The PDK used here is IHP SG13G2 with a modified .lib file: the timing, capacitance and power values were changed, while the .lef, .gds and wire RC files are unchanged. All results below are for the modified .lib, and differ from what the original PDK gives.

===== src/rtl/mips_defs.sv =====
// Shared definitions for the multi-cycle MIPS controller: opcodes, FSM states
// and the datapath select encodings.
package mips_defs;

    localparam logic [5:0] OP_RTYPE = 6'h00;
    localparam logic [5:0] OP_J     = 6'h02;
    localparam logic [5:0] OP_BEQ   = 6'h04;
    localparam logic [5:0] OP_BNE   = 6'h05;
    localparam logic [5:0] OP_ADDI  = 6'h08;
    localparam logic [5:0] OP_MUL   = 6'h1C;
    localparam logic [5:0] OP_LB    = 6'h20;
    localparam logic [5:0] OP_LH    = 6'h21;
    localparam logic [5:0] OP_LW    = 6'h23;
    localparam logic [5:0] OP_SB    = 6'h28;
    localparam logic [5:0] OP_SH    = 6'h29;
    localparam logic [5:0] OP_SW    = 6'h2B;

    typedef enum logic [2:0] {
        ST_FETCH,
        ST_DECODE,
        ST_EXEC,
        ST_MUL_WAIT,
        ST_MEM,
        ST_WB
    } state_t;

    localparam logic [1:0] SIZE_WORD = 2'b00;
    localparam logic [1:0] SIZE_HALF = 2'b01;
    localparam logic [1:0] SIZE_BYTE = 2'b10;

    localparam logic [1:0] PC_SRC_ALU    = 2'b00;
    localparam logic [1:0] PC_SRC_ALUOUT = 2'b01;
    localparam logic [1:0] PC_SRC_JUMP   = 2'b10;

    localparam logic [1:0] SRCB_RT      = 2'b00;
    localparam logic [1:0] SRCB_FOUR    = 2'b01;
    localparam logic [1:0] SRCB_IMM     = 2'b10;
    localparam logic [1:0] SRCB_IMM_SH2 = 2'b11;

    localparam logic [1:0] ALUOP_ADD   = 2'b00;
    localparam logic [1:0] ALUOP_SUB   = 2'b01;
    localparam logic [1:0] ALUOP_FUNCT = 2'b10;

    // Load/store width lives in the low two opcode bits (11 word, 01 half, 00 byte).
    function automatic logic [1:0] size_from_op(input logic [1:0] low);
        case (low)
            2'b11:   size_from_op = SIZE_WORD;
            2'b01:   size_from_op = SIZE_HALF;
            default: size_from_op = SIZE_BYTE;
        endcase
    endfunction

endpackage


===== src/rtl/mc_opclass.sv =====
// Combinational opcode classifier: one-hot instruction class plus the memory
// access width for loads and stores.
module mc_opclass
    import mips_defs::*;
(
    input  logic [5:0] opcode,
    output logic       is_r,
    output logic       is_mul,
    output logic       is_ld,
    output logic       is_st,
    output logic       is_br,
    output logic       is_j,
    output logic       is_addi,
    output logic       illegal,
    output logic [1:0] size
);

    always_comb begin
        is_r    = 1'b0;
        is_mul  = 1'b0;
        is_ld   = 1'b0;
        is_st   = 1'b0;
        is_br   = 1'b0;
        is_j    = 1'b0;
        is_addi = 1'b0;
        illegal = 1'b0;
        size    = size_from_op(opcode[1:0]);
        case (opcode)
            OP_RTYPE:            is_r    = 1'b1;
            OP_ADDI:             is_addi = 1'b1;
            OP_BEQ, OP_BNE:      is_br   = 1'b1;
            OP_MUL:              is_mul  = 1'b1;
            OP_J:                is_j    = 1'b1;
            OP_LB, OP_LH, OP_LW: is_ld   = 1'b1;
            OP_SB, OP_SH, OP_SW: is_st   = 1'b1;
            default:             illegal = 1'b1;
        endcase
    end

endmodule


===== src/rtl/multicycle_ctrl.sv =====
// Multi-cycle MIPS control FSM: sequences fetch, decode, execute, multiply
// wait, memory and write-back with a memory-timeout watchdog.
module multicycle_ctrl
    import mips_defs::*;
#(
    parameter int MEM_TIMEOUT = 255,
    parameter int CNT_W       = 8
) (
    input  logic       clk,
    input  logic       rst,
    input  logic [5:0] opcode,
    input  logic       mem_ready,
    input  logic       mul_done,
    input  logic       zero,
    output logic       pc_write,
    output logic [1:0] pc_src,
    output logic       ir_write,
    output logic       mem_read,
    output logic       mem_write,
    output logic [1:0] mem_size,
    output logic       iord,
    output logic       alu_src_a,
    output logic [1:0] alu_src_b,
    output logic [1:0] alu_op,
    output logic       reg_dst,
    output logic       mem_to_reg,
    output logic       reg_write,
    output logic       mul_start,
    output logic       illegal_op,
    output logic       bus_err
);

    localparam logic [CNT_W-1:0] CNT_LAST = CNT_W'(MEM_TIMEOUT - 1);

    state_t           state;
    state_t           state_next;
    logic [CNT_W-1:0] cnt;
    logic             waiting;
    logic             timeout;
    logic             is_r, is_mul, is_ld, is_st, is_br, is_j, is_addi, illegal;
    logic [1:0]       size;
    logic             br_taken;

    mc_opclass u_opclass (
        .opcode  (opcode),
        .is_r    (is_r),
        .is_mul  (is_mul),
        .is_ld   (is_ld),
        .is_st   (is_st),
        .is_br   (is_br),
        .is_j    (is_j),
        .is_addi (is_addi),
        .illegal (illegal),
        .size    (size)
    );

    // mem_ready in the expiry cycle beats the timeout.
    assign waiting  = ((state == ST_FETCH) || (state == ST_MEM)) && !mem_ready;
    assign timeout  = (MEM_TIMEOUT != 0) && waiting && (cnt == CNT_LAST);
    assign br_taken = (opcode == OP_BNE) ? !zero : zero;

    always_ff @(posedge clk) begin
        if (rst) state <= ST_FETCH;
        else     state <= state_next;
    end

    // Any state change (and a FETCH-to-FETCH timeout retry) restarts the watchdog.
    always_ff @(posedge clk) begin
        if (rst)                                cnt <= '0;
        else if (state_next != state || timeout) cnt <= '0;
        else if (waiting)                       cnt <= cnt + CNT_W'(1);
    end

    always_comb begin
        state_next = state;
        case (state)
            ST_FETCH:    if (mem_ready) state_next = ST_DECODE;
            ST_DECODE: begin
                if (is_r || is_addi || is_br || is_ld || is_st) state_next = ST_EXEC;
                else if (is_mul)                                state_next = ST_MUL_WAIT;
                else                                            state_next = ST_FETCH;
            end
            ST_EXEC: begin
                if (is_br)               state_next = ST_FETCH;
                else if (is_ld || is_st) state_next = ST_MEM;
                else                     state_next = ST_WB;
            end
            ST_MUL_WAIT: if (mul_done) state_next = ST_WB;
            ST_MEM: begin
                if (mem_ready)    state_next = is_ld ? ST_WB : ST_FETCH;
                else if (timeout) state_next = ST_FETCH;
            end
            ST_WB:       state_next = ST_FETCH;
            default:     state_next = ST_FETCH;
        endcase
    end

    // Outputs are forced low while rst is high so a reset mid-instruction
    // cannot leak a write or strobe.
    always_comb begin
        pc_write   = 1'b0;
        pc_src     = PC_SRC_ALU;
        ir_write   = 1'b0;
        mem_read   = 1'b0;
        mem_write  = 1'b0;
        mem_size   = SIZE_WORD;
        iord       = 1'b0;
        alu_src_a  = 1'b0;
        alu_src_b  = SRCB_RT;
        alu_op     = ALUOP_ADD;
        reg_dst    = 1'b0;
        mem_to_reg = 1'b0;
        reg_write  = 1'b0;
        mul_start  = 1'b0;
        illegal_op = 1'b0;
        bus_err    = 1'b0;
        if (!rst) begin
            case (state)
                ST_FETCH: begin
                    mem_read  = !timeout;
                    alu_src_b = SRCB_FOUR;
                    bus_err   = timeout;
                    if (mem_ready) begin
                        ir_write = 1'b1;
                        pc_write = 1'b1;
                    end
                end
                ST_DECODE: begin
                    alu_src_b  = SRCB_IMM_SH2;
                    mul_start  = is_mul;
                    illegal_op = illegal;
                    if (is_j) begin
                        pc_write = 1'b1;
                        pc_src   = PC_SRC_JUMP;
                    end
                end
                ST_EXEC: begin
                    alu_src_a = 1'b1;
                    if (is_r) begin
                        alu_op = ALUOP_FUNCT;
                    end else if (is_br) begin
                        alu_op   = ALUOP_SUB;
                        pc_write = br_taken;
                        pc_src   = PC_SRC_ALUOUT;
                    end else if (is_addi || is_ld || is_st) begin
                        alu_src_b = SRCB_IMM;
                    end
                end
                ST_MEM: begin
                    iord      = 1'b1;
                    mem_size  = size;
                    mem_read  = is_ld && !timeout;
                    mem_write = is_st && !timeout;
                    bus_err   = timeout;
                end
                ST_WB: begin
                    reg_write  = 1'b1;
                    reg_dst    = is_r || is_mul;
                    mem_to_reg = is_ld;
                end
                default: ;
            endcase
        end
    end

endmodule

===== config.mk =====
export PLATFORM = ihp-sg13g2
export DESIGN_NAME = multicycle_ctrl
export DESIGN_NICKNAME = d
export VERILOG_FILES = /design/src/rtl/mips_defs.sv /design/src/rtl/mc_opclass.sv /design/src/rtl/multicycle_ctrl.sv
export SDC_FILE = /design/constraint.sdc
export NUM_CORES = 1
export LEC_CHECK = 0
export ABC_AREA = 0
export BUFFER_PORTS_ARGS = -buffer_cell sg13g2_buf_4
export CAP_MARGIN = 30
export CORE_AREA = 20 20 83 86
export CTS_CLUSTER_SIZE = 7
export DETAILED_ROUTE_END_ITERATION = 8
export DIE_AREA = 0 0 103 106
export HOLD_SLACK_MARGIN = 0.1
export LIB_FILES = /design/modified/sg13g2_stdcell_typ_1p20V_25C.lib
export PLACE_DENSITY = 0.71
export REMOVE_ABC_BUFFERS = 1
export SKIP_LAST_GASP = 1
export SLEW_MARGIN = 40
export SYNTH_ARGS = -nofsm -noshare
export SYNTH_HDL_FRONTEND = slang
export SYNTH_HIERARCHICAL = 1
export SYNTH_SLANG_ARGS = --single-unit

===== constraint.sdc =====
create_clock -name clk -period 3.6 [get_ports clk]
set_clock_uncertainty 0.15 [all_clocks]
set_input_delay 0 -clock clk [delete_from_list [all_inputs] [get_ports clk]]
set_output_delay 0 -clock clk [all_outputs]
set_load 0.02 [all_outputs]

===== ihp-sg13g2_excerpts/config.mk =====
# Some lines of ihp-sg13g2/config.mk
# The design's config.mk overrides what is set with ?=.
export DONT_USE_CELLS += \
sg13g2_lgcp_1 \
sg13g2_sighold \
sg13g2_slgcp_1 \
sg13g2_dfrbp_2
export IO_PLACER_V ?= Metal2
export IO_PLACER_H ?= Metal3
export CORE_MARGIN ?= 17.5
export PLACE_DENSITY ?= 0.65
export MIN_ROUTING_LAYER    ?= Metal2
export MAX_ROUTING_LAYER    ?= Metal5

===== ihp-sg13g2_excerpts/tech.lef =====
# Some lines of ihp-sg13g2/lef/sg13g2_tech.lef
LAYER Metal1
  TYPE ROUTING ;
  DIRECTION HORIZONTAL ;
  PITCH 0.42 ;
  WIDTH 0.16 ;
END Metal1
LAYER Metal2
  TYPE ROUTING ;
  DIRECTION VERTICAL ;
  PITCH 0.48 ;
  WIDTH 0.20 ;
END Metal2
LAYER Metal3
  TYPE ROUTING ;
  DIRECTION HORIZONTAL ;
  PITCH 0.42 ;
  WIDTH 0.20 ;
END Metal3
LAYER Metal4
  TYPE ROUTING ;
  DIRECTION VERTICAL ;
  PITCH 0.48 ;
  WIDTH 0.20 ;
END Metal4
LAYER Metal5
  TYPE ROUTING ;
  DIRECTION HORIZONTAL ;
  PITCH 0.42 ;
  WIDTH 0.20 ;
END Metal5
# Some lines of ihp-sg13g2/lef/sg13g2_stdcell.lef
SITE CoreSite
  CLASS CORE ;
  SIZE 0.48 BY 3.78 ;
END CoreSite

===== ihp-sg13g2_excerpts/setRC.tcl =====
# Some lines of ihp-sg13g2/setRC.tcl
# Resistance in kohm and capacitance in pF, per um of wire. Final timing uses extracted values instead.
set_layer_rc -layer Metal2 -resistance 2.53519E-03 -capacitance 1.69121E-04
set_layer_rc -layer Metal3 -resistance 1.54329E-03 -capacitance 1.82832E-04
set_layer_rc -layer Metal4 -resistance 6.31424E-04 -capacitance 1.66454E-04
set_layer_rc -layer Metal5 -resistance 6.84051E-04 -capacitance 8.57431E-05
set_wire_rc -signal -resistance 2.07259E-03 -capacitance 1.73072E-04
set_wire_rc -clock -resistance 2.48603E-03 -capacitance 1.44812E-04

===== ihp-sg13g2_excerpts/modified/cells.lib =====
/* modified .lib: these are not the original PDK's values */
/* Excerpt of the modified library that the flow read. It holds, for a selection of cell families,
   the type with the most instances after synthesis of the first run. Some cells of the worst setup
   path after layout of the first run are included. Delay tables are given for some arcs of that
   path, cut to the rows and columns near its slews and loads. Where several tables fit an arc's
   edges, the slowest sets its delay; tables that set no delay on this path are left out. The other
   tables are samples, cut to their first index points. Everything else is left out. */
/* /design/modified/sg13g2_stdcell_typ_1p20V_25C.lib (modified) */
library (sg13g2_stdcell_typ_1p20V_25C) {
  delay_model : table_lookup;
  capacitive_load_unit (1,pf);
  leakage_power_unit : "1pW";
  time_unit : "1ns";
  voltage_unit : "1V";
  nom_voltage : 1.2;
  power_lut_template (POWER_7x7ds1) {
    variable_1 : input_transition_time;
    variable_2 : total_output_net_capacitance;
  }
  lu_table_template (TIMING_DELAY_7x7ds1) {
    variable_1 : input_net_transition;
    variable_2 : total_output_net_capacitance;
  }
  power_lut_template (passive_POWER_7x1ds1) {
    variable_1 : input_transition_time;
  }
  cell (sg13g2_a21o_1) {
    area : 12.7008;
    pin (X) {
      direction : "output";
      function : "((A1*A2)+B1)";
      timing () {
        related_pin : "A1";
        timing_sense : positive_unate;
        timing_type : combinational;
        when : "!B1";
        cell_rise (TIMING_DELAY_7x7ds1) {
          index_1 ("0.174, 0.3294, 0.6408");
          index_2 ("0.001, 0.0234");
          values ( \
            "0.160536, 0.241827", \
            "0.202852, 0.285689", \
            "0.262578, 0.351236" \
          );
        }
      }
    }
    pin (A1) {
      direction : "input";
      capacitance : 0.00307087;
    }
    pin (A2) {
      direction : "input";
      capacitance : 0.00317229;
    }
    pin (B1) {
      direction : "input";
      capacitance : 0.00297374;
    }
  }
  cell (sg13g2_a21oi_1) {
    area : 9.072;
    cell_leakage_power : 89.2921;
    pin (Y) {
      direction : "output";
      function : "!((A1*A2)+B1)";
    }
    pin (A1) {
      direction : "input";
      capacitance : 0.00340573;
    }
    pin (A2) {
      direction : "input";
      capacitance : 0.00344592;
    }
    pin (B1) {
      direction : "input";
      capacitance : 0.00325247;
    }
  }
  cell (sg13g2_and2_1) {
    area : 9.072;
    cell_leakage_power : 88.0704;
    pin (X) {
      direction : "output";
      function : "(A*B)";
      timing () {
        related_pin : "A";
        timing_sense : positive_unate;
        timing_type : combinational;
        cell_rise (TIMING_DELAY_7x7ds1) {
          index_1 ("0.0186, 0.0966, 0.174");
          index_2 ("0.001, 0.0234");
          values ( \
            "0.119335, 0.243148", \
            "0.177277, 0.302841", \
            "0.2153, 0.342351" \
          );
        }
      }
      internal_power () {
        related_pin : "B";
        rise_power (POWER_7x7ds1) {
          index_1 ("0.0186, 0.0966");
          index_2 ("0.001, 0.0234, 0.039");
          values ( \
            "0.00548293, 0.00576533, 0.00576698", \
            "0.00530995, 0.00556275, 0.00563034" \
          );
        }
      }
    }
    pin (A) {
      direction : "input";
      capacitance : 0.00256799;
    }
    pin (B) {
      direction : "input";
      capacitance : 0.00256148;
    }
  }
  cell (sg13g2_buf_1) {
    area : 7.2576;
    pin (X) {
      direction : "output";
      function : "A";
      timing () {
        related_pin : "A";
        timing_sense : positive_unate;
        timing_type : combinational;
        cell_fall (TIMING_DELAY_7x7ds1) {
          index_1 ("0.0186, 0.0966");
          index_2 ("0.0234, 0.039, 0.0648, 0.108");
          values ( \
            "0.149968, 0.198456, 0.278234, 0.411643", \
            "0.197569, 0.246148, 0.32599, 0.459416" \
          );
        }
      }
    }
    pin (A) {
      direction : "input";
      capacitance : 0.00237656;
    }
  }
  cell (sg13g2_buf_4) {
    area : 14.5152;
    cell_leakage_power : 199.039;
    pin (X) {
      direction : "output";
      function : "A";
    }
    pin (A) {
      direction : "input";
      capacitance : 0.00388726;
    }
  }
  cell (sg13g2_dfrbpq_1) {
    area : 48.9888;
    cell_leakage_power : 352.256;
    pin (Q) {
      direction : "output";
      function : "IQ";
      timing () {
        related_pin : "CLK";
        timing_sense : non_unate;
        timing_type : rising_edge;
        cell_fall (TIMING_DELAY_7x7ds1) {
          index_1 ("0.0186, 0.0966");
          index_2 ("0.001, 0.0234");
          values ( \
            "0.165085, 0.223756", \
            "0.205327, 0.264133" \
          );
        }
      }
    }
    pin (CLK) {
      direction : "input";
      capacitance : 0.00254811;
      internal_power () {
        rise_power (passive_POWER_7x1ds1) {
          index_1 ("0.0186, 0.0966");
          values ( \
            "0.00629668, 0.00607648" \
          );
        }
      }
    }
    pin (D) {
      direction : "input";
      capacitance : 0.00130605;
    }
    pin (RESET_B) {
      direction : "input";
      capacitance : 0.00467973;
    }
    ff (IQ,IQN) {
      clear : "RESET_B'";
      clocked_on : "CLK";
      next_state : "D";
    }
  }
  cell (sg13g2_inv_1) {
    area : 5.4432;
    cell_leakage_power : 40.322;
    pin (Y) {
      direction : "output";
      function : "!(A)";
      timing () {
        related_pin : "A";
        timing_sense : negative_unate;
        timing_type : combinational;
        cell_rise (TIMING_DELAY_7x7ds1) {
          index_1 ("0.0186, 0.0966, 0.174");
          index_2 ("0.001, 0.0234");
          values ( \
            "0.0236494, 0.0976314", \
            "0.0458084, 0.146486", \
            "0.0568782, 0.185185" \
          );
        }
      }
    }
    pin (A) {
      direction : "input";
      capacitance : 0.00384238;
    }
  }
  cell (sg13g2_mux2_1) {
    area : 18.144;
    cell_leakage_power : 169.974;
    pin (X) {
      direction : "output";
      function : "(!S*A0)+(S*A1)";
      timing () {
        related_pin : "A0";
        timing_sense : positive_unate;
        timing_type : combinational;
        cell_rise (TIMING_DELAY_7x7ds1) {
          index_1 ("0.0186, 0.0966");
          index_2 ("0.001, 0.0234");
          values ( \
            "0.139972, 0.265091", \
            "0.202892, 0.328601" \
          );
        }
      }
    }
    pin (A0) {
      direction : "input";
      capacitance : 0.00258591;
    }
    pin (A1) {
      direction : "input";
      capacitance : 0.00268269;
    }
    pin (S) {
      direction : "input";
      capacitance : 0.00469679;
    }
  }
  cell (sg13g2_nand2b_1) {
    area : 9.072;
    cell_leakage_power : 65.5952;
    pin (Y) {
      direction : "output";
      function : "!(!A_N*B)";
      timing () {
        related_pin : "A_N";
        timing_sense : positive_unate;
        timing_type : combinational;
        cell_rise (TIMING_DELAY_7x7ds1) {
          index_1 ("0.0186, 0.0966");
          index_2 ("0.001, 0.0234, 0.039");
          values ( \
            "0.0536526, 0.12109, 0.165917", \
            "0.0880043, 0.15603, 0.201049" \
          );
        }
      }
    }
    pin (A_N) {
      direction : "input";
      capacitance : 0.00251124;
    }
    pin (B) {
      direction : "input";
      capacitance : 0.00338841;
    }
  }
  cell (sg13g2_nor2_1) {
    area : 7.2576;
    pin (Y) {
      direction : "output";
      function : "!(A+B)";
      timing () {
        related_pin : "A";
        timing_sense : negative_unate;
        timing_type : combinational;
        cell_rise (TIMING_DELAY_7x7ds1) {
          index_1 ("0.0186, 0.0966, 0.174");
          index_2 ("0.001, 0.0234");
          values ( \
            "0.0734088, 0.302605", \
            "0.114819, 0.35707", \
            "0.137319, 0.404593" \
          );
        }
      }
    }
    pin (A) {
      direction : "input";
      capacitance : 0.00322312;
    }
    pin (B) {
      direction : "input";
      capacitance : 0.0030942;
    }
  }
  cell (sg13g2_nor2b_1) {
    area : 9.072;
    pin (Y) {
      direction : "output";
      function : "!(A+!B_N)";
      timing () {
        related_pin : "B_N";
        timing_sense : positive_unate;
        timing_type : combinational;
        cell_rise (TIMING_DELAY_7x7ds1) {
          index_1 ("0.174, 0.3294");
          index_2 ("0.001, 0.0234, 0.039");
          values ( \
            "0.222231, 0.452771, 0.610337", \
            "0.275905, 0.507838, 0.665772" \
          );
        }
      }
    }
    pin (A) {
      direction : "input";
      capacitance : 0.00309889;
    }
    pin (B_N) {
      direction : "input";
      capacitance : 0.00240189;
    }
  }
  cell (sg13g2_nor3_1) {
    area : 9.072;
    cell_leakage_power : 61.8047;
    pin (Y) {
      direction : "output";
      function : "!(A+B+C)";
      internal_power () {
        related_pin : "C";
        rise_power (POWER_7x7ds1) {
          index_1 ("0.0186, 0.0966");
          index_2 ("0.001, 0.0234");
          values ( \
            "0.00243701, 0.00270508", \
            "0.00232626, 0.00252908" \
          );
        }
      }
    }
    pin (A) {
      direction : "input";
      capacitance : 0.00319164;
    }
    pin (B) {
      direction : "input";
      capacitance : 0.0032036;
    }
    pin (C) {
      direction : "input";
      capacitance : 0.00307269;
    }
  }
  cell (sg13g2_o21ai_1) {
    area : 9.072;
    cell_leakage_power : 83.5824;
    pin (Y) {
      direction : "output";
      function : "!((A1+A2)*B1)";
      timing () {
        related_pin : "A1";
        timing_sense : negative_unate;
        timing_type : combinational;
        cell_rise (TIMING_DELAY_7x7ds1) {
          index_1 ("0.0186, 0.0966, 0.174");
          index_2 ("0.001, 0.0234, 0.039");
          values ( \
            "0.0808782, 0.270589, 0.400491", \
            "0.115371, 0.309799, 0.440043", \
            "0.1378, 0.343356, 0.474077" \
          );
        }
      }
    }
    pin (A1) {
      direction : "input";
      capacitance : 0.00401214;
    }
    pin (A2) {
      direction : "input";
      capacitance : 0.00397531;
    }
    pin (B1) {
      direction : "input";
      capacitance : 0.00381946;
    }
  }
  cell (sg13g2_or2_1) {
    area : 9.072;
    pin (X) {
      direction : "output";
      function : "(A+B)";
      timing () {
        related_pin : "A";
        timing_sense : positive_unate;
        timing_type : combinational;
        cell_fall (TIMING_DELAY_7x7ds1) {
          index_1 ("0.174, 0.3294, 0.6408");
          index_2 ("0.001, 0.0234, 0.039");
          values ( \
            "0.188225, 0.276867, 0.324832", \
            "0.227482, 0.320635, 0.369318", \
            "0.281565, 0.384132, 0.433999" \
          );
        }
      }
    }
    pin (A) {
      direction : "input";
      capacitance : 0.00345625;
    }
    pin (B) {
      direction : "input";
      capacitance : 0.00321597;
    }
  }
  cell (sg13g2_or3_1) {
    area : 12.7008;
    cell_leakage_power : 57.3038;
    pin (X) {
      direction : "output";
      function : "(A+B+C)";
    }
    pin (A) {
      direction : "input";
      capacitance : 0.00363192;
    }
    pin (B) {
      direction : "input";
      capacitance : 0.00353868;
    }
    pin (C) {
      direction : "input";
      capacitance : 0.00336431;
    }
  }
  cell (sg13g2_tiehi) {
    area : 7.2576;
    cell_leakage_power : 54.0015;
    pin (L_HI) {
      direction : "output";
      function : "1";
    }
  }
  cell (sg13g2_xor2_1) {
    area : 14.5152;
    cell_leakage_power : 86.864;
    pin (X) {
      direction : "output";
      function : "(A^B)";
      timing () {
        related_pin : "A";
        timing_sense : non_unate;
        timing_type : combinational;
        cell_rise (TIMING_DELAY_7x7ds1) {
          index_1 ("0.0186, 0.0966, 0.174");
          index_2 ("0.001, 0.0234");
          values ( \
            "0.0634243, 0.20592", \
            "0.0943268, 0.241668", \
            "0.113238, 0.27176" \
          );
        }
      }
    }
    pin (A) {
      direction : "input";
      capacitance : 0.00683687;
    }
    pin (B) {
      direction : "input";
      capacitance : 0.00611138;
    }
  }
}

The following results are with the modified .lib, not the original.
=== Word level (Yosys, flattened, before mapping) ===
Index checks and enable logic that the tools add are counted.

* $add $sub $neg: 1
* Eq/ne operators: 20
* Muxes and demuxes: 63
* Reductions and logical operators: 25

{| class="wikitable"
|+ Operator list
! kind !! number
|-
| two-way mux 1 bit || 38
|-
| equality test 6 bit (second input constant) || 6
|-
| two-way mux 2 bit || 13
|-
| two-way mux 3 bit || 6
|-
| case mux 3 bit (5 select lines) || 1
|-
| equality test 6 x 3 -> 1 bit (second input constant) || 2
|-
| OR reduction 12 bit || 1
|-
| logical OR 1 bit || 10
|-
| adder 8 x 1 -> 8 bit (second input constant) || 1
|-
| equality test 8 bit (second input constant) || 1
|-
| case mux 2 bit (2 select lines) || 2
|-
| equality test 3 x 2 -> 1 bit (second input constant) || 2
|-
| equality test 3 bit (second input constant) || 2
|-
| equality test 6 x 2 -> 1 bit (second input constant) || 1
|-
| equality test 6 x 4 -> 1 bit (second input constant) || 1
|-
| equality test 6 x 5 -> 1 bit (second input constant) || 1
|-
| zero test 6 bit || 1
|-
| case mux 2 bit (3 select lines) || 1
|-
| OR reduction 2 bit || 3
|-
| OR reduction 3 bit || 2
|-
| logical AND 1 bit || 4
|-
| equality test 3 x 1 -> 1 bit (second input constant) || 1
|-
| zero test 1 bit || 3
|-
| zero test 3 bit || 1
|-
| 5 further kinds || 5
|}

* Flip-flop bits (word level): 11
* Input bits: 11
* Output and inout bits: 20
* Word-level logic and storage cells: 111

=== Longest topological paths before layout ===
Gate-level depths: netlist of the first run.

* Word-level depth: 11
* Gate-level depth with buffers: 9
* Gate-level depth less buffers: 8

=== By module ===
The synthesis of the first run kept the hierarchy.

{| class="wikitable"
|+ Modules (own cells, without submodules)
! module !! instances !! cells each !! area each (sq um) !! seq. area each (sq um)
|-
| multicycle_ctrl || 1 || 110 || 1,562.2 || 538.9
|-
| mc_opclass || 1 || 24 || 261.3 || 0.0
|}

=== Worst setup path before layout of the first run ===
OpenSTA, ideal clock, no wires.

* Path kind: input port to flip-flop
* Start: input opcode[1]
* End: register cnt[0]
* Library setup time: 0.166 ns
* Arrival: 1.705 ns
* Required time: 3.284 ns
* Setup slack: 1.579 ns
* Cell stages on the path: 8
* Buffers on the path: 0
* Path through: nor2b_2 -> nand2b_2 -> nor4_2 -> nor2b_1 -> nor4_2 -> nor3_1 -> nor3_2 -> nor3_1

* Elaborated cells on any way between the ends: 35
* Those cells by class: eq/ne (11); mux (13); reduce/logical (11)

{| class="wikitable"
|+ RTL lines
! what !! line !! source
|-
| start, declared || multicycle_ctrl.sv:11 || <nowiki>input logic [5:0] opcode,</nowiki>
|-
| equality test 6 bit || mc_opclass.sv:28 || <nowiki>case (opcode)</nowiki>
|-
| OR reduction 3 bit (*) || -- ||
|-
| two-way mux 1 bit (*) || mc_opclass.sv:28 ||
|-
| named net is_ld || multicycle_ctrl.sv:40 || <nowiki>logic is_r, is_mul, is_ld, is_st, is_br, is_j, is_addi, illegal;</nowiki>
|-
| logical OR 1 bit, on equally long branches || multicycle_ctrl.sv:85, multicycle_ctrl.sv:79 ||
|-
| two-way mux 1 bit or logical OR 1 bit (tied branches) || multicycle_ctrl.sv:85, multicycle_ctrl.sv:79 ||
|-
| two-way mux 3 bit or two-way mux 2 bit (tied branches) || multicycle_ctrl.sv:84, multicycle_ctrl.sv:79 ||
|-
| case mux 3 bit (5 select lines) (*) || multicycle_ctrl.sv:76 || <nowiki>case (state)</nowiki>
|-
| inequality test 3 bit (*) || multicycle_ctrl.sv:70 || <nowiki>else if (state_next != state || timeout) cnt <= '0;</nowiki>
|-
| logical OR 1 bit (*) || multicycle_ctrl.sv:70 ||
|-
| OR reduction 2 bit (no line) (*) || -- ||
|-
| end signal, assigned || multicycle_ctrl.sv:71 || <nowiki>else if (waiting) cnt <= cnt + CNT_W'(1);</nowiki>
|-
| end, declared || multicycle_ctrl.sv:37 || <nowiki>logic [CNT_W-1:0] cnt;</nowiki>
|}

The timed path passes the listed nets; every way through them passes the cells marked *.
A chain may end at the register's enable or synchronous reset.

=== Final worst setup path of the first run ===
* Start: register state[0]
* End: register state[2]

* Word-level cells in the longest chain between the ends: 7
* Elaborated cells on any way between the ends: 11
* Those cells by class: eq/ne (4); mux (3); reduce/logical (4)

{| class="wikitable"
|+ RTL lines
! what !! line !! source
|-
| start, declared || multicycle_ctrl.sv:35 || <nowiki>state_t state;</nowiki>
|-
| start signal, assigned || multicycle_ctrl.sv:64 || <nowiki>else state <= state_next;</nowiki>
|-
| equality test 3 bit or zero test 3 bit (tied branches) || multicycle_ctrl.sv:58, multicycle_ctrl.sv:76 ||
|-
| logical OR 1 bit || multicycle_ctrl.sv:58 || <nowiki>assign waiting = ((state == ST_FETCH) || (state == ST_MEM)) && !mem_ready;</nowiki>
|-
| logical AND 1 bit || multicycle_ctrl.sv:58 ||
|-
| logical AND 1 bit || multicycle_ctrl.sv:59 || <nowiki>assign timeout = (MEM_TIMEOUT != 0) && waiting && (cnt == CNT_LAST);</nowiki>
|-
| two-way mux 3 bit || multicycle_ctrl.sv:91 || <nowiki>else if (timeout) state_next = ST_FETCH;</nowiki>
|-
| two-way mux 3 bit || multicycle_ctrl.sv:90 || <nowiki>if (mem_ready) state_next = is_ld ? ST_WB : ST_FETCH;</nowiki>
|-
| case mux 3 bit (5 select lines) (*) || multicycle_ctrl.sv:76 ||
|}

Every way passes the cells marked *; elsewhere a longest branch is shown, timed or not.

=== Use of the excerpt's cells after synthesis of the first run ===
{| class="wikitable"
|+ Cells by type
! library cell !! number !! area of all instances (sq um)
|-
| nor3_1 || 17 || 154.2
|-
| nor2_1 || 12 || 87.1
|-
| dfrbpq_1 || 11 || 538.9
|-
| and2_1 || 10 || 90.7
|-
| nand2b_1 || 9 || 81.6
|-
| inv_1 || 9 || 49.0
|-
| xor2_1 || 5 || 72.6
|-
| a21oi_1 || 5 || 45.4
|-
| or3_1 || 3 || 38.1
|-
| nor2b_1 || 3 || 27.2
|-
| o21ai_1 || 3 || 27.2
|-
| buf_4 || 2 || 29.0
|-
| a21o_1 || 2 || 25.4
|-
| mux2_1 || 1 || 18.1
|-
| or2_1 || 1 || 9.1
|-
| buf_1 || 1 || 7.3
|-
| tiehi || 1 || 7.3
|-
| types not in the excerpt (17) || 39 || 515.3
|-
| all cells || 134 || 1,823.5
|}

=== Slew, load and delay along the final worst setup path of the first run ===
Loads are pin plus wire capacitance. Wire resistance can move a delay away from a plain table lookup.

* Path kind: flip-flop to flip-flop
* Launch clock arrival: 0.2270 ns

{| class="wikitable"
|+ Arcs
! library cell !! arc !! transitions !! wire delay to the input (ns) !! slew at the input (ns) !! fanout !! output load (pF) !! cell delay (ns) !! arrival at the output (ns)
|-
| dfrbpq_1 || CLK to Q || rise to fall || 0.0000 || 0.0753 || 2 || 0.0111 || 0.2207 || 0.4477
|-
| buf_1 || A to X || fall to fall || 0.0001 || 0.0455 || 8 || 0.0396 || 0.2166 || 0.6644
|-
| or2_1 || A to X || fall to fall || 0.0004 || 0.1773 || 5 || 0.0211 || 0.2685 || 0.9334
|-
| nor2_1 || A to Y || fall to rise || 0.0002 || 0.1108 || 4 || 0.0204 || 0.3326 || 1.2662
|-
| nor2b_1 || B_N to Y || rise to rise || 0.0001 || 0.3248 || 2 || 0.0116 || 0.3839 || 1.6502
|-
| a21o_1 || A1 to X || rise to rise || 0.0001 || 0.2132 || 1 || 0.0033 || 0.1794 || 1.8297
|-
| dlygate4sd3_1 || A to X || rise to rise || 0.0000 || 0.0385 || 1 || 0.0016 || 0.4969 || 2.3267
|}

* Arrival: 2.3267 ns
* Required time: 3.5577 ns
* Setup slack: 1.2310 ns

The following results are with the modified .lib, not the original.
==> results.yml, run 1 <==
run_status:
  status: "completed"
routing:
  drt-initial-drc-count: 105
  vias: 1018
  wl_per_cell_um: 22.4
  routed_wl_um: 4000
  route.detailed.drc: 0
  drtPass1Iterations: 4
  drt-vias-per-instance: 5.69
  ant_nets: 0
logic_synthesis:
  synth-seq-cells: 11
  synth_top_cell_area_share_pct: 29.6
  ys_seq_area_share_pct: 29.6
  yosys_warnings: 4
  synth_top_cell_by_area: "dfrbpq_1"
  netlist_area_um2: 1820
  synthXorXnorAreaFrac_pct: 7.16
  synth_area_leaders: "dfrbpq_1 (30%), nor3_1 (8.5%), nor4_2 (7.2%)"
  muxShareOfSynthArea_pct: 0.995
  synthCells: 134
  synth_compound_area_share_pct: 6.17
  synth_comb_area_leader: "simple AND/OR/NAND/NOR gates"
  ys_types: 34
  avgSynthCellArea_um2: 13.6
  synth-simple-area-share_pct: 48.8
global_route:
  grt-ovfl-total: 0
  grt_max_degree: 9
  grt_pass1_wl_um: 6430
  grt_usage_pct: 5.29
  antenna_found_initial: 0
  grt_pass1_vias: 1078
placed_design:
  gp_congestion: 0.563
  port_buffers: 30
  dp_hpwl_um: 3390
  place_ws_ns: 1.08
cts:
  hold_buffers: 4
  cts.sinks: 11
  clk_latency_ns: 0.24
  cts-root-buf: "buf_2"
  h-tree-depth: 1
  clk_pin_slew_ns: 0.08
  postCtsSetupRepairBufs: 0
  cts_buffer_depth: 2
  numCtsBuffers: 3
  cts_tree: "done"
  cts_resized: 0
pwr:
  ir_drop_uv: 422
  leakagePower_uw: 0.0842
  p_per_area_nw_per_um2: 76.5
setup_path:
  crit_fanout: 8
  cp_slowest_cell: "dlygate4sd3_1"
  ff2ff_setup_slack_ns: 1.23
  regToRegEndpoint: "state[2]"
  crit_arrival_ns: 2.33
  cp.required_ns: 3.56
  path_cells: "buf_1 -> or2_1 -> nor2_1 -> nor2b_1 -> a21o_1 -> dlygate4sd3_1"
  crit_path_end_kind: "flop"
  r2r_start: "state[0]"
  critPathKind: "flop to flop"
  slowest_delay_ns: 0.50
  startpoint_type: "flop"
  r2r.worst_path.cells: 6
sta:
  finalSetupTns_ns: 0
  slew_headroom_pct: 67.3
  hold_violations: 0
  grt_setup_unrepaired: "false"
  fin_ws_ns: 1.23
  slew_violations: 0
  final.period_utilization_pct: 65.8
  finalSetupViolations: 0
  fmax_mhz: 422
  fin_crit_ns: 2.37
  worstMarginPinSlew_ns: 0.819
  drv_fanout: 0
cells_and_area:
  layout_commonest_cell: "buf_4"
  final_cell_mix: "buf_4 (30), nor3_1 (17), nor2_1 (12), dfrbpq_1 (11), tiehi (11)"
  synthToLayoutAreaGrowth_pct: 30.3
  drive_gt1_share_pct: 26.3
  nets: 191
  diodes: 0
job:
  maxCapViolCount: 0
min_path:
  hold_path_depth: 5
  hold_path_end: "pc_write"
  hold_path.class: "primary input to output pin"
  worst_hold_startpoint: "zero"
die:
  n_tap_cell: 0
  die_area_um2: 10900
  dieHeight_um: 106
  initial_core_util_pct: 48.3
  io-pin-count: 31
  die_w_um: 103
  rows: 16
  core_um2: 3770
per-stage QoR:
stage	instance area (um2)	utilization [%]	total power, uW	hold WS, ns	cells
2_1_floorplan	1820	-	120	-0.0925	138
3_3_place_gp	2280	60.3	139	0.0660	171
3_5_place_dp	2280	60.3	140	0.0627	171
4_1_cts	2380	63.0	182	0.231	179
5_1_grt	2380	63.0	190	0.271	179
6_report	2380	63.0	182	0.227	179
area by class of cell:
class,instances,area [um2]
Inverter,9,49.0
Fill cell,204,1400
Timing Repair Buffer,37,523
Sequential cell,11,539
Clock buffer,4,36.3
Tie cell,11,79.8
Multi-Input combinational cell,107,1150
cell families (layout without fill, tap and decap cells):
family / count (synthesis) / after routing
AOI/OAI and AO/OA: 11 / 11
and+or+nand+nor: 86 / 86
DFF: 11 / 11
other: 1 / 11
muxes: 1 / 1
buffers and inverters: 15 / 50
xor gates and xnor gates: 9 / 9
layer usage:
metal	global-route usage, %	routed length, um
Metal5	0	0
Metal2	13.6	2090
Metal3	8.29	1870
Metal4	0.0460	44
power breakdown:
group | switching, uW | total (uW) | internal [uW]
sequential | 1.36 | 95.6 | 94.3
combinational | 26.9 | 44.2 | 17.3
clock | 23.5 | 42.0 | 18.5
cells in the mapped netlist:
| cell | instances |
|---|---|
| nand2_1 | 7 |
| nor4_1 | 5 |
| xor2_1 | 5 |
| and2_1 | 10 |
| nand3_1 | 1 |
| buf_1 | 1 |
| o21ai_1 | 3 |
| nor3_2 | 2 |
| nand4_1 | 2 |
| buf_2 | 2 |
| nor2b_2 | 1 |
| buf_8 | 1 |
| nor4_2 | 6 |
| and4_1 | 1 |
| and3_1 | 1 |
| a221oi_1 | 1 |
| xnor2_1 | 4 |
| nand2b_1 | 9 |
| nand2b_2 | 1 |
| nand2_2 | 1 |
| nor2b_1 | 3 |
| or3_1 | 3 |
| a21o_1 | 2 |
| buf_4 | 2 |
| nor2_2 | 2 |
| mux2_1 | 1 |
| or4_1 | 1 |
| a21oi_1 | 5 |
| tiehi | 1 |
| dfrbpq_1 | 11 |
| nor2_1 | 12 |
| or2_1 | 1 |
| nor3_1 | 17 |
| inv_1 | 9 |
worst max path at each step:
| stage | start | endpoint | slack (ns) | depth (start not counted) |
|---|---|---|---|---|
| 6_report | state[0] | state[2] | 1.23 | 6 |
| 5_1_grt | state[0] | state[2] | 1.07 | 6 |
| 4_1_cts | state[0] | state[2] | 1.22 | 6 |
| 3_5_place_dp | opcode[1] | cnt[3] | 1.08 | 9 |
| 3_3_place_gp | opcode[1] | cnt[3] | 1.20 | 9 |
| 2_1_floorplan | opcode[4] | pc_write | 1.42 | 6 |
critical path, delay by kind of cell, from the launching register on:
family	cells	cell delay (ns)
flip-flops	1	0.22
AO/OA/AOI/OAI	1	0.18
buffers and inverters	2	0.72
AND/OR/NAND/NOR	3	0.98
registers in the layout, summed over array words and instances (netlist names):
signal  flops
state       3
cnt         8
Note: power is estimated with default switching activity, not from simulation.
==> run 2: changes to the inputs <==
ABC_AREA = 1   (was 0)
CORE_AREA = 20 20 86 89   (was 20 20 83 86)
DIE_AREA = 0 0 106 109   (was 0 0 103 106)
PLACE_DENSITY = 0.74   (was 0.71)
clock period = 1.94 ns   (was 3.6 ns; I/O delays follow)
The following results are with the modified .lib, not the original.
==> results.yml, run 2 <==
cts:
  cts_tree: "done"
  cts.sinks: 11
  h-tree-depth: 1
  numCtsBuffers: 3
  cts_buffer_depth: 2
  clk_pin_slew_ns: 0.09
  clk_latency_ns: 0.24
  cts-root-buf: "buf_2"
run_status:
  status: "completed"
setup_path:
  path_cells: "inv_2 -> nand3_1 -> inv_2 -> nand3_1 -> nand2_2 -> nand2_2 -> nand2_2 -> a21oi_1 -> dlygate4sd3_1"
  cp_top_family: "buffers and inverters"
  cp_slowest_cell: "dlygate4sd3_1"
  cp_common_cell: "nand2_2"
  path_buf_inv: 3
  slowest_delay_ns: 0.53
  crit_path_end_kind: "flop"
  r2r.worst_path.cells: 9
  crit_fanout: 6
  ff2ff_setup_slack_ns: 0.14
  critPathKind: "flop to flop"
  r2r_start: "state[1]"
  cp.depth: 9
  startpoint_type: "flop"
  regToRegEndpoint: "state[2]"
  crit_arrival_ns: 1.77
  cp.required_ns: 1.91
global_route:
  grt_usage_pct: 5.31
  grt_max_degree: 9
  grt_pass1_vias: 1291
  grt_pass1_wl_um: 7080
  antenna_found_initial: 0
  grt-ovfl-total: 0
die:
  die_w_um: 106
  dieHeight_um: 109
  initial_core_util_pct: 48.5
  core_um2: 4230
  n_tap_cell: 0
  rows: 17
  io-pin-count: 31
  die_area_um2: 11600
cells_and_area:
  seq_area_um2: 541
  synthToLayoutAreaGrowth_pct: 31.4
  layout_commonest_cell: "inv_1"
  multi_input_area_um2: 1120
  fill_cells: 260
  utilization_pct: 63.7
  diodes: 0
  drive_gt1_share_pct: 21.5
  largest_registers: "cnt (8), state (3)"
  nets: 263
  regMostFlops: "cnt"
  final_cell_mix: "inv_1 (55), nand2_1 (43), buf_4 (30), nand3_1 (26), tiehi (11)"
  largest_reg_flops: 8
sta:
  fmax_mhz: 555
  worstMarginPinSlew_ns: 0.409
  slew_violations: 0
  finalSetupViolations: 0
  fin_ws_ns: 0.139
  hold_violations: 0
  whs_ns: 0.132
  final.period_utilization_pct: 92.8
  drv_fanout: 0
  fin_crit_ns: 1.80
  grt_setup_unrepaired: "false"
  slew_headroom_pct: 83.7
  finalSetupTns_ns: 0
logic_synthesis:
  ys_types: 21
  synth-seq-cells: 11
  avgSynthCellArea_um2: 10.2
  synth_top_cell_area_share_pct: 26.3
  netlist_area_um2: 2050
  synth_area_leaders: "dfrbpq_1 (26%), nand2_1 (15%), inv_1 (15%)"
  ys_seq_area_share_pct: 26.3
  yosys-top-cells-count: "inv_1 (55), nand2_1 (43), nand3_1 (26), dfrbpq_1 (11), nor2_1 (10)"
  ys.flop_type: "dfrbpq_1"
  synth_top_cell_by_area: "dfrbpq_1"
  yosys_warnings: 4
  yosysMostFrequentCell: "inv_1"
  synthCells: 200
pwr:
  p_int_uw: 246
  p_per_area_nw_per_um2: 131
  clock_power_share_pct: 23.2
  leakagePower_uw: 0.0859
  p_total_uw: 353
  p_sw_uw: 108
  sw_frac_of_total_pct: 30.5
  ir_drop_uv: 1250
  power_frac_seq_pct: 51.1
  p_comb_share_pct: 25.7
routing:
  drtPass1Iterations: 4
  wl_per_cell_um: 16.6
  route.detailed.drc: 0
  routed_wl_um: 4170
  drt-initial-drc-count: 46
  drt-vias-per-instance: 4.93
  vias: 1238
  ant_nets: 0
placed_design:
  gp_congestion: 0.453
  dp_hpwl_um: 3580
  port_buffers: 30
  place_ws_ns: 0.127
job:
  maxCapViolCount: 0
min_path:
  hold_path.class: "primary input to flop"
  hold_path_end: "cnt[6]"
  hold_path_depth: 7
  worst_hold_startpoint: "mem_ready"
==> run 2: layout make-up <==
type                    instances  area share, %
repair buffers                 38           19.9
tie cells                      11           2.96
flip-flops and latches         11           20.1
multi-input cells             124           41.7
clock buffers                   4           1.35
inverters                      63           13.9
==> run 2: worst max path at each step <==
stage | from | endpoint | slack (ns)
2_1_floorplan | opcode[5] | cnt[0] | 0.39
3_3_place_gp | opcode[1] | cnt[7] | 0.12
3_5_place_dp | opcode[1] | cnt[7] | 0.13
4_1_cts | cnt[3] | state[2] | 0.06
5_1_grt | state[1] | state[2] | 0.02
6_report | state[1] | state[2] | 0.14
==> run 2: worst register-to-register path, stage by stage (launching register included) <==
cell,delay [ns]
dfrbpq_1,0.29
inv_2,0.07
nand3_1,0.14
inv_2,0.11
nand3_1,0.17
nand2_2,0.06
nand2_2,0.05
nand2_2,0.04
a21oi_1,0.06
dlygate4sd3_1,0.53
==> run 2: logic make-up (layout without fill, tap and decap cells) <==
kind of cell | Yosys count | count (layout) | synth area share [%]
XOR/XNOR | 9 | 9 | 6.38
flip-flops | 11 | 11 | 26.3
AO/OA/AOI/OAI | 11 | 11 | 5.14
buffers and inverters | 64 | 105 | 18.7
other | 1 | 11 | 0.354
AND/OR/NAND/NOR | 104 | 104 | 43.1
==> run 2: stage by stage <==
step | instance area [um2] | std cells
6_report | 2690 | 251
5_1_grt | 2690 | 251
4_1_cts | 2670 | 249
3_5_place_dp | 2590 | 242
3_3_place_gp | 2590 | 242
2_1_floorplan | 2110 | 209
==> run 2: repair_timing <==
item	in CTS	in global routing
hold endpoints to repair	3	0
setup endpoints to repair	0	1
setup buffers	0	2
hold buffers	3	0
gates resized for setup	0	2
==> run 2: metal layers <==
| layer | up-vias | track usage (%) | routed length (um) |
|---|---|---|---|
| Metal4 | 0 | 0 | 98 |
| Metal1 | 694 | - | - |
| Metal3 | 23 | 8.47 | 1840 |
| Metal2 | 521 | 13.3 | 2230 |
| Metal5 | - | 0 | 0 |
==> run 2: power groups by stage <==
stage | registers [uW] | logic [uW] | clock network [uW]
detailed placement | 185 | 87.7 | 0
floorplan | 184 | 47.9 | 0
global placement | 185 | 87.0 | 0
finish | 181 | 90.8 | 81.9
CTS | 180 | 90.3 | 85.6
global route | 180 | 101 | 94.0
==> run 3: changes to the inputs <==
ABC_AREA = unset   (was 1)
CORE_AREA = 20 20 83 86   (was 20 20 86 89)
DIE_AREA = 0 0 103 106   (was 0 0 106 109)
The following results are with the modified .lib, not the original.
==> results.yml, run 3 (same netlist as run 1, synthesis figures left out) <==
run_status:
  status: "complete, but fails checks"
  violations: "negative setup slack"
global_route:
  grt_pass1_vias: 1196
  grt_usage_pct: 6.00
  antenna_found_initial: 0
  grt_max_degree: 9
  grt-ovfl-total: 0
  grt_pass1_wl_um: 7470
routing:
  drt-initial-drc-count: 101
  wl_per_cell_um: 22.5
  route.metal3.wl_um: 2240
  metal2_length_um: 2880
  routed_wl_um: 5520
  route.metal4.wl_um: 405
  route.detailed.drc: 0
  vias: 1376
  ant_nets: 0
  highest_layer: "Metal4"
  drt-vias-per-instance: 5.62
  drtPass1Iterations: 4
setup_path:
  crit_fanout: 8
  critPathKind: "primary input to flop"
  crit_path_end_kind: "flop"
  slowest_delay_ns: 0.51
  path_cells: "buf_16 -> nor2b_2 -> nand2b_2 -> nor4_2 -> or3_1 -> nor4_2 -> nor2_1 -> or4_2 -> nor3_2"
  path_buf_inv: 1
  cp_slowest_cell: "or4_2"
  critPathLaunch: "opcode[1]"
  startpoint_type: "primary input"
  crit_arrival_ns: 1.92
  r2r_start: "state[0]"
  cp_top_family: "simple AND/OR/NAND/NOR gates"
  cp.required_ns: 1.90
  cp_common_cell: "nor4_2"
sta:
  slew_violations: 0
  fin_crit_ns: 1.96
  drv_fanout: 0
  fin_ws_ns: -0.0233
  finalSetupViolations: 3
  grt_setup_unrepaired: "true"
  worstMarginPinSlew_ns: 0.340
  final.period_utilization_pct: 101
  fmax_mhz: 509
  hold_violations: 0
  finalSetupTns_ns: -0.0690
  slew_headroom_pct: 86.5
die:
  rows: 16
  core_um2: 3770
  initial_core_util_pct: 48.3
  io-pin-count: 31
  n_tap_cell: 0
  die_w_um: 103
  die_area_um2: 10900
  dieHeight_um: 106
cells_and_area:
  drive_gt1_share_pct: 33.5
  regMostFlops: "cnt"
  nets: 257
  largest_registers: "cnt (8), state (3)"
  fill_cells: 150
  diodes: 0
  final_cell_mix: "buf_1 (55), buf_4 (28), buf_2 (14), nor3_2 (12), tiehi (11)"
  largest_reg_flops: 8
  layout_commonest_cell: "buf_1"
  synthToLayoutAreaGrowth_pct: 69.5
pwr:
  ir_drop_uv: 2900
  p_per_area_nw_per_um2: 122
  leakagePower_uw: 0.0506
cts:
  h-tree-depth: 1
  cts_buffer_depth: 2
  clk_pin_slew_ns: 0.10
  cts.sinks: 11
  cts_tree: "done"
  clk_latency_ns: 0.25
  cts-root-buf: "buf_2"
  numCtsBuffers: 3
min_path:
  hold_path.class: "primary input to output pin"
  worst_hold_startpoint: "rst"
placed_design:
  gp_congestion: 0.572
  place_ws_ns: -0.309
  port_buffers: 30
  dp_hpwl_um: 3750
job:
  maxCapViolCount: 0
==> run 3: cell types whose count changed in the layout (fill, tap and decap cells not counted), moves of 10 or more <==
cell	change
nor3_2	+12
buf_1	+51
nand3_1	-25
nand2_1	-36
inv_1	-46
buf_2	+10
==> run 3: worst paths after layout <==
check | endpoint | cells past startpoint | slack, ns
setup / recovery | cnt[5] | 9 | -0.02
hold / removal | alu_src_b[0] | 3 | 0.17
setup reg to reg | cnt[1] | 7 | 0.10
hold reg to reg | cnt[2] | 2 | 0.29
==> run 3: layout make-up <==
cell class / instances / area, um2 / share of cell area, %
clock buffer: 4 / 36.3 / 1.17
inverter: 9 / 49.0 / 1.59
multi-input combinational: 107 / 1260 / 40.8
sequential: 11 / 546 / 17.7
tie: 11 / 79.8 / 2.58
timing repair buffer: 103 / 1120 / 36.2
==> run 3: routing by layer <==
layer	vias up	GRT usage [%]
Metal5	-	0
Metal1	684	-
Metal4	0	0
Metal3	64	8.59
Metal2	628	16.6
==> run 3: tightest hold or removal path, cell delays in order <==
cell,delay [ns]
buf_4,0.11
nor3_1,0.08
buf_4,0.13
==> run 3: metrics by stage <==
| stage | area [um2] | utilization, % | total power [uW] | hold slack [ns] | cells |
|---|---|---|---|---|---|
| after floorplan | 1820 | - | 223 | -0.0925 | 138 |
| after global placement | 2510 | 66.6 | 265 | 0.0686 | 203 |
| after detailed placement | 2510 | 66.6 | 267 | 0.0702 | 203 |
| after CTS | 2660 | 70.4 | 351 | 0.158 | 214 |
| after global routing | 3090 | 81.9 | 396 | 0.190 | 245 |
| final | 3090 | 81.9 | 378 | 0.172 | 245 |
==> run 3: timing repair <==
item,CTS,global route
hold buffers,4,1
hold endpoints to repair,4,1
gates resized for setup,3,33
setup buffers,3,31
setup endpoints to repair,10,15
pin swaps,2,21
==> run 3: where the power goes <==
group | internal (uW) | switching (uW)
registers | 175 | 3.06
logic | 53.4 | 65.0
clock network | 34.4 | 47.4
